==> src/rtl/issue_scoreboard.sv <==
// issue_scoreboard: dispatches one decoded instruction per cycle to ALU/LD/MUL/DIV,
// times each unit's latency with a countdown counter, raises per-unit completion
// strobes, and tracks outstanding destination registers in a 16-bit scoreboard.
// Optional build macro SB_WB_BYPASS_EN: when defined, a register being written back
// this cycle is not treated as a data hazard, so a waiting consumer issues in the
// same cycle as the writeback instead of one cycle later.
module issue_scoreboard #(
  parameter int unsigned ALU_LAT = 1,
  parameter int unsigned LD_LAT  = 2,
  parameter int unsigned MUL_LAT = 3,
  parameter int unsigned DIV_LAT = 16,
  parameter int unsigned CNT_W   = 5
) (
  input  logic        clk,
  input  logic        rst_n,
  input  logic        in_valid,
  input  logic [1:0]  in_unit,
  input  logic [3:0]  in_Rd,
  input  logic [3:0]  in_Rn,
  input  logic [3:0]  in_Rm,
  input  logic        in_use_rn,
  input  logic        in_use_rm,
  input  logic        wb_valid,
  input  logic [3:0]  wb_Rd,
  output logic        stall,
  output logic [3:0]  issue_en,
  output logic [3:0]  exe_done,
  output logic [3:0]  unit_busy,
  output logic [15:0] pending
);

  localparam int unsigned N_UNITS = 4;
  localparam int unsigned N_REGS  = 16;

  // Latencies packed by strobe bit position: [3]=ALU, [2]=LD, [1]=MUL, [0]=DIV.
  localparam logic [N_UNITS*CNT_W-1:0] LAT_PACK = {
    CNT_W'(ALU_LAT), CNT_W'(LD_LAT), CNT_W'(MUL_LAT), CNT_W'(DIV_LAT)
  };

  logic [CNT_W-1:0]  r_cnt [N_UNITS];
  logic [N_REGS-1:0] r_pending;

  logic [N_UNITS-1:0] w_sel_oh;
  logic [N_UNITS-1:0] w_free;
  logic [N_REGS-1:0]  w_pend_eff;
  logic               w_struct;
  logic               w_raw;

  // Per-unit status derived directly from the countdown counters.
  always_comb begin
    w_free    = '0;
    exe_done  = '0;
    unit_busy = '0;
    for (int b = 0; b < int'(N_UNITS); b++) begin
      w_free[b]    = (r_cnt[b] <= CNT_W'(1));
      exe_done[b]  = (r_cnt[b] == CNT_W'(1));
      unit_busy[b] = (r_cnt[b] != '0);
    end
  end

  // Hazard detection and issue decision; a unit may accept a new op in its done cycle.
  always_comb begin
    w_sel_oh   = 4'(4'b1000 >> in_unit);
    w_pend_eff = r_pending;
`ifdef SB_WB_BYPASS_EN
    if (wb_valid) begin
      w_pend_eff = r_pending & ~(16'b1 << wb_Rd);
    end
`endif
    w_struct = |(w_sel_oh & ~w_free);
    w_raw    = w_pend_eff[in_Rd]
             | (in_use_rn & w_pend_eff[in_Rn])
             | (in_use_rm & w_pend_eff[in_Rm]);
    stall    = in_valid & (~rst_n | w_struct | w_raw);
    issue_en = (in_valid & ~stall) ? w_sel_oh : '0;
  end

  // Countdown per unit: reload on issue, otherwise decrement and saturate at zero.
  always_ff @(posedge clk) begin
    if (!rst_n) begin
      for (int b = 0; b < int'(N_UNITS); b++) begin
        r_cnt[b] <= '0;
      end
    end else begin
      for (int b = 0; b < int'(N_UNITS); b++) begin
        if (issue_en[b]) begin
          r_cnt[b] <= LAT_PACK[b*CNT_W +: CNT_W];
        end else if (r_cnt[b] != '0) begin
          r_cnt[b] <= r_cnt[b] - CNT_W'(1);
        end
      end
    end
  end

  // Scoreboard: writeback clears, issue sets; set wins when both hit the same register.
  always_ff @(posedge clk) begin
    if (!rst_n) begin
      r_pending <= '0;
    end else begin
      r_pending <= (r_pending & ~((wb_valid ? 16'b1 : 16'b0) << wb_Rd))
                 | ((|issue_en) ? (16'b1 << in_Rd) : 16'b0);
    end
  end

  assign pending = r_pending;

endmodule

==> config.mk <==
export PLATFORM = ihp-sg13g2
export DESIGN_NAME = issue_scoreboard
export DESIGN_NICKNAME = d
export VERILOG_FILES = /design/src/rtl/issue_scoreboard.sv
export SDC_FILE = /design/constraint.sdc
export NUM_CORES = 1
export LEC_CHECK = 0
export BUFFER_PORTS_ARGS = -buffer_cell sg13g2_buf_2
export CAP_MARGIN = 0
export CORE_ASPECT_RATIO = 2
export CORE_MARGIN = 20
export CORE_UTILIZATION = 37
export DETAILED_ROUTE_END_ITERATION = 8
export MAX_ROUTING_LAYER = Metal4
export PLACE_DENSITY_LB_ADDON = 0.15
export REMOVE_ABC_BUFFERS = 1
export SLEW_MARGIN = 10
export SYNTH_ARGS = -nofsm -noshare
export SYNTH_HDL_FRONTEND = slang
export SYNTH_SLANG_ARGS = --single-unit
==> constraint.sdc <==
create_clock -name clk -period 2.1 [get_ports clk]
set_clock_uncertainty 0.05 [all_clocks]
set_input_delay 0.42 -clock clk [delete_from_list [all_inputs] [get_ports clk]]
set_output_delay 0.42 -clock clk [all_outputs]
set_load 0.1 [all_outputs]
==> results of run 1 <==
registers in the layout, indices dropped and copies added, names as in the netlist:
register and flops:
r_cnt 20, pending 16
Yosys cell counts, types with 3 or more instances:
cell type and count:
buf_4 5, nor2_1 40, buf_2 4, nor3_1 11
and3_1 3, mux4_1 7, nand2b_1 16, dfrbpq_1 36
nand3b_1 3, and2_1 7, nor4_1 5, o21ai_1 28
a21oi_1 15, mux2_1 10, inv_1 9, or4_1 4
nand3_1 34, nand4_1 14, buf_1 7, nor2b_1 11
nand2_1 30
metrics by stage:
step / std cells / util [%]
after floorplan: 327 / -
after global placement: 401 / 45.91
after detailed placement: 401 / 45.91
after CTS: 414 / 47.93
after global routing: 419 / 48.32
final: 419 / 48.32
power by group through the flow:
stage | registers (mW) | logic (mW) | clock network (mW)
detailed placement | 1.07 | 0.702 | 0
floorplan | 1.07 | 0.503 | 0
global placement | 1.07 | 0.700 | 0
finish | 1.06 | 0.712 | 0.512
global route | 1.07 | 0.757 | 0.552
CTS | 1.06 | 0.705 | 0.528
area by class of cell:
cell class	instances	share of cell area, %
multi-input combinational	246	44.36
clock inverter	4	0.3833
tie	36	4.599
sequential	36	31.04
inverter	9	0.8623
timing repair buffer	79	15.01
clock buffer	9	3.737
layer usage:
| metal | share of wire (%) | vias to the layer above | GRT usage [%] |
|---|---|---|---|
| Metal3 | 37 | 76 | 8.617 |
| Metal4 | 5.0 | 0 | 0.2234 |
| Metal1 | - | 1319 | - |
| Metal2 | 58 | 1138 | 19.03 |
| Metal5 | 0 | - | - |
timing repair:
| action | CTS | global route |
|---|---|---|
| pin swaps | 0 | 4 |
| setup buffers | 0 | 5 |
| hold endpoints to repair | 0 | 0 |
| endpoints found under the setup margin | 1 | 5 |
| cloned | 0 | 0 |
| gates resized for setup | 1 | 3 |
path summary, 6_finish.rpt:
path / from / to / slack, ns / depth (start not counted)
max: in_Rd[0] / issue_en[2] / 0.03 / 8
min: r_cnt[2][4] / r_cnt[2][4] / 0.24 / 2
min reg2reg: r_cnt[2][4] / r_cnt[2][4] / 0.24 / 2
max reg2reg: pending[10] / pending[9] / 0.44 / 7
cell families (layout without fill, tap and decap cells):
kind of cell	Yosys count	in the layout
AOI/OAI and AO/OA	45	45
buffers and inverters	26	101
DFF	36	36
muxes	17	17
other	1	36
and+or+nand+nor	184	184
critical path, delay by kind of cell:
| kind | cells | cell delay [ns] |
|---|---|---|
| and+or+nand+nor | 4 | 0.56 |
| buffers and inverters | 3 | 0.36 |
| muxes | 1 | 0.26 |
==> run summary, run 1 <==
Status: complete, no violations
Die H: 196.2 um
Die ar.: 23,170 sq um
DRC errors left: 0
Post-synthesis sequential area ratio: 39.08%
Final HPWL DP: 8784 um
Well Taps: 0
Largest family of logic cells by synthesized area: simple AND/OR/NAND/NOR gates
Minimum clock period: 2.068 ns
Metal3 WL post-DR: 4067 um
Clock buffer count from CTS: 9
Total Wirelength: 10,870 um
Crit path kind: in -> out
CP startpoint kind: primary input
Top cell type's share of synthesized area: 39.08%
Critical path peak fanout: 6
Commonest non-fill, non-tap cells in the layout: buf_2 (49), nor2_1 (37), dfrbpq_1 (36), tiehi (36), nand3_1 (34)
Number of routed nets with antenna violations: 0
Area contributors post-synth: dfrbpq_1 (39%), nand3_1 (6.8%), nor2_1 (6.4%), mux4_1 (5.9%), o21ai_1 (5.6%)
GPL Wtd Cong: 0.6640
Vias post-DR: 2,533
Mapped cell area: 4512 sq um
Global-route wire length before repair: 16,400 um
Crit share post-route: 98.49%
Pwr per Cell Area: 402.1 nW/um^2
Total chip power: 2.284 mW
Pre-CTS setup slack: 0.007370 ns
Initial Util: 38.38%
Grt ovf: 0
Synth cell types: 29
I/O Buffers: 52
Root Driver: buf_8
DRT Pass-1 Iters: 4
# IOs: 53
Slowest CP cell: mux4_1
Final hold vios: 0
Core Rows: 40
Area leader, netlist: dfrbpq_1
Fin worst setup slack: 0.03168 ns
Syn Inst Count: 309
Cts hold-fix bufs: 0
# fillers: 716
Max Slew Vio Count: 0
Slowest cell delay on critical path: 0.26 ns
Placed inst area: 5398 sq um
Syn-to-layout area delta: 25.89%
Share of post-route cells with drive strength above 1: 15.99%
Logic pwr share: 31.2%
Final Setup Violations: 0
Post-route cell area: 5681 sq um
Simple-gate area share of the yosys netlist: 36.47%
Largest net degree at the start of global routing: 9
Post-synthesis xor/xnor area fraction: 0%
Sequential Power Share: 46.4%
Pint: 1.560 mW
Metal4 WL post-DR: 542 um
Compound-Gate Fraction of Synth Area: 9.207%
Slew margin rel.: 87.28%
Commonest non-fill, non-tap cell in the layout: buf_2
Worst hold slack: 0.2432 ns
Core ar.: 11,760 sq um
Measured slew at the worst slew-check pin: 0.3189 ns
Clock transition at path regs: 0.03 ns
Worst vdd ir: 2440 uV
Diode count: 0
Leakage: 404.3 nW
Mapped Avg Cell Area: 14.60 sq um
Min-Delay Path Class: reg -> reg
Metal2 Routed Length: 6256 um
MaxCap Viol Count: 0
CTS Sinks: 36
Worst-Skew Late Latency: 0.17 ns
Clock buffer depth: 2
CTS tree: built
Sw Share: 31.69%
Max Fclk: 483.5 MHz
H-tree levels: 3
Worst endpoint required time: 1.63 ns
Setup TNS Final: 0 ns
Vias in the first global route: 2,447
Primary FF master, synth: dfrbpq_1
Mux share of post-synthesis cell area: 9.932%
Register area: 1764 sq um
Crit path capture type: output port
Layout Nets: 441
Ys Warns: 1
Pins over their fanout limit: 0
Via/cell ratio: 6.045
DRT iter0 DRCs: 152
Multi-input gate area: 2520 sq um
Die width: 118.1 um
WP data arrival: 1.60 ns
Drt wl/cell: 25.93 um
Crit path top cell by count: nand4_1
FF+latch count, synth: 36
Total track usage: 9.227%
Net Sw Power: 0.7238 mW
Clock power share: 22.4%
Initial antenna violation count: 0
Worst-path cell chain: buf_2 > mux4_1 > nand2b_1 > nand4_1 > buf_1 > nand4_1 > nor2_2 > buf_16
Power figures use the tool's default switching activity.
==> run 2: changes to the inputs <==
CORE_UTILIZATION = 51   (was 37)
clock period = 1.67 ns   (was 2.1 ns; I/O delays follow)
==> run 2 against run 1 <==
The run now ends with negative setup slack unresolved; final cell count is 9.3% higher; first-iteration DRC count up 62%; non-clock buffer count up 39; clock power fell by 18%; final area grew 3.9%; global-route usage is 2.9 points higher; clock-buffer cell count unchanged; sequential share of layout area down 1.1 points; critical path type is now reg -> out.
==> run summary, run 2 (same netlist as run 1, synthesis figures left out) <==
Measured slew at the worst slew-check pin: 0.3258 ns
# IOs: 53
Placed Cells: 432
DRT Pass-1 Iters: 4
Final HPWL DP: 9346 um
Metal4 WL post-DR: 1347 um
CP delay by family, top: simple AND/OR/NAND/NOR gates
Cts hold-fix bufs: 0
Total Wirelength: 11,510 um
Worst endpoint required time: 1.29 ns
Crit share post-route: 115.6%
Leakage: 191.2 nW
Drt wl/cell: 25.12 um
Via/cell ratio: 6.068
Vias post-DR: 2,779
Pwr per Cell Area: 457.0 nW/um^2
Initial antenna violation count: 0
Metal2 Routed Length: 6573 um
Commonest non-fill, non-tap cells in the layout: buf_1 (59), buf_2 (53), nor2_1 (38), tiehi (36), dfrbpq_1 (35)
DRT iter0 DRCs: 246
I/O Buffers: 52
Well Taps: 0
Crit path top cell by count: buf_2
GPL Wtd Cong: 0.6681
Crit path kind: reg -> out
Worst vdd ir: 6217 uV
Min-Delay Path Class: reg -> reg
Crit path capture type: output port
Core ar.: 8513 sq um
Clock buffer count from CTS: 9
Status: finished with violations
Minimum clock period: 1.931 ns
CTS tree: built
Final hold vios: 0
Slew margin rel.: 87.01%
Clock buffer depth: 2
Core Rows: 34
CP startpoint kind: flip-flop
Initial Util: 53.01%
WP data arrival: 1.55 ns
Critical path peak fanout: 4
Biggest register: r_cnt
Slowest CP cell: or4_1
Total track usage: 12.08%
Commonest non-fill, non-tap cell in the layout: buf_1
Grt ovf: 0
Clock transition at path regs: 0.04 ns
Post-Layout Cell Count: 458
Root Driver: buf_4
Failing checks: negative setup slack
Global-route wire length before repair: 17,200 um
Pins over their fanout limit: 0
Top layer in use: Metal4
Buf+Inv Stages, Crit Path: 4
Max Fclk: 517.8 MHz
Slowest cell delay on critical path: 0.24 ns
Share of post-route cells with drive strength above 1: 15.94%
H-tree levels: 3
# fillers: 443
Die ar.: 18,430 sq um
Worst hold slack: 0.2475 ns
DRC errors left: 0
Largest register FFs: 20
MaxCap Viol Count: 0
Number of routed nets with antenna violations: 0
Multi-input gate area: 2522 sq um
Worst-path cell chain: or4_1 > mux2_1 > a221oi_1 > buf_2 > buf_1 > nand4_1 > nor2_1 > buf_2 > buf_16
Final Setup Violations: 6
Diode count: 0
Register area: 1765 sq um
Largest net degree at the start of global routing: 9
R2R setup slack: -0.01 ns
Die H: 173.0 um
CTS Sinks: 36
Metal3 WL post-DR: 3584 um
Layout Nets: 480
RSZ-0062 raised after global routing: yes
Vias in the first global route: 2,464
Die width: 106.5 um
Worst-Skew Late Latency: 0.23 ns
Fin worst setup slack: -0.2612 ns
Syn-to-layout area delta: 30.76%
Max Slew Vio Count: 0
## run 2: cell count changes in the layout (fill, tap and decap cells not counted), sizes merged
cell  before  now
buf       88  127
## run 2: power breakdown
part           internal [mW]  switching, mW
combinational          0.311          0.648
clock                  0.205          0.215
sequential              1.27         0.0447
## run 2: worst register-to-register path, delay by kind of cell, from the launching register on
| family | cells | stage delay [ns] |
|---|---|---|
| flops | 1 | 0.19 |
| compound gates | 2 | 0.28 |
| simple gates | 2 | 0.39 |
| mux | 1 | 0.13 |
| buf+inv | 4 | 0.50 |
## run 2: path summary, 6_finish.rpt
kind,start,to,cells after the start
setup / recovery,r_cnt[3][1],issue_en[1],9
hold / removal,r_cnt[1][4],r_cnt[1][4],2
setup reg to reg,r_cnt[3][1],pending[4],9
hold reg to reg,r_cnt[1][4],r_cnt[1][4],2
## run 2: through the flow
step	TNS (ns)	total power [mW]	util, %	cell area [sq um]	worst slack (ns)
floorplan	-4.661	1.975	-	4583	-0.8991
global placement	-1.894	2.244	66.11	5628	-0.1769
detailed placement	-2.217	2.264	66.11	5628	-0.1972
CTS	-1.331	2.698	69.10	5882	-0.2627
global route	-2.141	2.801	69.31	5900	-0.3742
finish	-1.197	2.697	69.31	5900	-0.2612
## run 2: area by class of cell
type / instances / share of cell area (%)
multi-input cells: 246 / 42.74
flip-flops and latches: 36 / 29.92
repair buffers: 118 / 19.50
tie cells: 36 / 4.428
clock buffers: 9 / 2.214
inverters: 9 / 0.8303
clock inverters: 4 / 0.3690
## run 2: repair_timing
| item | CTS | global route |
|---|---|---|
| setup buffers | 11 | 4 |
| pin swaps | 7 | 4 |
| hold endpoints to repair | 0 | 0 |
| resized for setup | 5 | 2 |
| setup endpoints to repair | 5 | 21 |
## run 2: routing by layer
layer | GRT usage (%) | vias to the layer above
Metal1 | - | 1399
Metal2 | 26.67 | 1195
Metal3 | 9.474 | 185
Metal4 | 0.7634 | 0
Metal5 | - | -
==> run 3: changes to the inputs <==
ABC_CLOCK_PERIOD_IN_PS = 1670   (was unset)
CORE_MARGIN = 35   (was 20)
SKIP_CTS_REPAIR_TIMING = 1   (was unset)
==> run 3 against run 2 <==
The flow still finishes with violations (negative setup slack); wire length increased by 2.9%; global-route usage is 4.1 points lower; sequential share of layout area increased by 0.19 points; sequential power about the same; combinational power fell by 2%; core utilization is 0.51 points lower; clock-buffer cell count stayed put; largest cell class unchanged.
==> run summary, run 3 (same netlist as run 1, synthesis figures left out) <==
Status: finished with violations
Failing checks: negative setup slack
# IOs: 53
Final HPWL DP: 9762 um
Pre-CTS setup slack: -0.2014 ns
Min-Delay Path Class: reg -> reg
Max Fclk: 516.1 MHz
Largest net degree at the start of global routing: 9
Vias in the first global route: 2,550
Syn-to-layout area delta: 29.79%
Max Slew Vio Count: 0
Total Wirelength: 11,840 um
CP endpoint: issue_en[1]
Clock buffer depth: 2
Number of routed nets with antenna violations: 0
Worst endpoint required time: 1.29 ns
Largest register FFs: 20
Biggest register: r_cnt
Metal4 WL post-DR: 1143 um
DRT Pass-1 Iters: 4
Diode count: 0
Worst-Skew Late Latency: 0.23 ns
R2R setup slack: 0.02 ns
Slowest CP cell: or4_1
WP data arrival: 1.55 ns
Metal3 WL post-DR: 4309 um
CTS tree: built
Hold Path Cell Cnt: 2
Placed inst area: 5646 sq um
Metal2 Routed Length: 6387 um
Fin worst setup slack: -0.2676 ns
Die width: 136.5 um
Crit path top cell by count: buf_2
Pins over their fanout limit: 0
Via/cell ratio: 6.022
Worst hold slack: 0.2412 ns
Layout Nets: 473
Drt wl/cell: 26.25 um
Leakage: 195.7 nW
DRC errors left: 0
Reg2reg start: r_cnt[3][4]
Crit. path cell count: 8
Total track usage: 7.955%
Worst-case reg-to-reg path depth: 9
Core ar.: 8513 sq um
Initial antenna violation count: 0
Crit path capture type: output port
CTS Sinks: 36
DRT iter0 DRCs: 212
Root Driver: buf_4
Worst reg2reg path endpoint: pending[12]
H-tree levels: 3
Final Setup Violations: 5
CP startpoint kind: flip-flop
Setup TNS Final: -1.050 ns
Share of post-route cells with drive strength above 1: 16.63%
Clock buffer count from CTS: 9
Buf+Inv Stages, Crit Path: 3
Pwr per Cell Area: 456.6 nW/um^2
MaxCap Viol Count: 0
CP delay by family, top: simple AND/OR/NAND/NOR gates
Grt ovf: 0
CP startpoint: r_cnt[3][4]
Worst-path cell chain: or4_1 > mux2_1 > a221oi_1 > buf_2 > nand4_1 > nor2_1 > buf_2 > buf_16
Initial Util: 53.01%
Commonest non-fill, non-tap cell in the layout: buf_2
Well Taps: 0
Minimum clock period: 1.938 ns
RSZ-0062 raised after global routing: yes
Die ar.: 27,710 sq um
Commonest non-fill, non-tap cells in the layout: buf_2 (56), buf_1 (50), nor2_1 (38), dfrbpq_1 (36), tiehi (36)
Critical path peak fanout: 6
GPL Wtd Cong: 0.6630
Slew margin rel.: 88.90%
Worst vdd ir: 3983 uV
Final hold vios: 0
Clock transition at path regs: 0.04 ns
Measured slew at the worst slew-check pin: 0.2784 ns
# fillers: 452
I/O Buffers: 52
Vias post-DR: 2,716
Post-route cell area: 5857 sq um
Crit share post-route: 116.0%
Global-route wire length before repair: 17,450 um
Core Rows: 34
Die H: 203.0 um
Slowest cell delay on critical path: 0.23 ns
Crit path kind: reg -> out
## run 3: changes by cell type in the layout (fill, tap and decap cells not counted)
cell,before,now
buf_1,59,50
buf_2,53,56
buf_4,10,9
dfrbpq_1,35,36
dfrbpq_2,1,0
nor4_1,5,4
nor4_2,1,2
## run 3: cell type report
type	instances	area, sq um	area share, %
sequential	36	1764	30.11
tie	36	261.3	4.461
multi-input combinational	246	2533	43.25
inverter	9	48.99	0.8364
clock buffer	9	130.6	2.230
timing repair buffer	111	1098	18.74
clock inverter	4	21.77	0.3717
## run 3: where the power goes
part           total [mW]  internal, mW  switching (mW)
clock               0.415         0.205           0.211
combinational       0.944         0.307           0.637
sequential           1.31          1.27          0.0425
total                2.67          1.78           0.890
## run 3: worst min-delay path by stage
stage                           start     endpoint
final                     r_cnt[1][4]  r_cnt[1][4]
after floorplan           r_cnt[2][4]  r_cnt[2][4]
after CTS                 r_cnt[1][4]  r_cnt[1][4]
after global placement    r_cnt[1][4]  r_cnt[1][4]
after detailed placement  r_cnt[1][4]  r_cnt[1][4]
after global routing      r_cnt[1][4]  r_cnt[1][4]
## run 3: metrics by stage
step                power (mW)  std cells  util [%]
finish                   2.674        451     68.80
global route             2.794        451     68.80
CTS                      2.687        447     68.12
global placement         2.254        434     66.33
floorplan                1.975        327         -
detailed placement       2.270        434     66.33
## run 3: worst reg2reg max path, stage by stage (launching register included)
cell and delay (ns):
dfrbpq_1 0.18, or4_1 0.23, mux2_1 0.13, a221oi_1 0.15
buf_2 0.14, buf_1 0.13, buf_2 0.12, buf_2 0.12
nand4_1 0.14, o21ai_1 0.13
## run 3: metal layers
layer / part of all wire [%] / GRT usage (%) / vias up
Metal1: - / - / 1376
Metal2: 54 / 15.98 / 1201
Metal4: 9.7 / 0.3683 / 0
Metal5: 0 / - / -
Metal3: 36 / 7.595 / 139
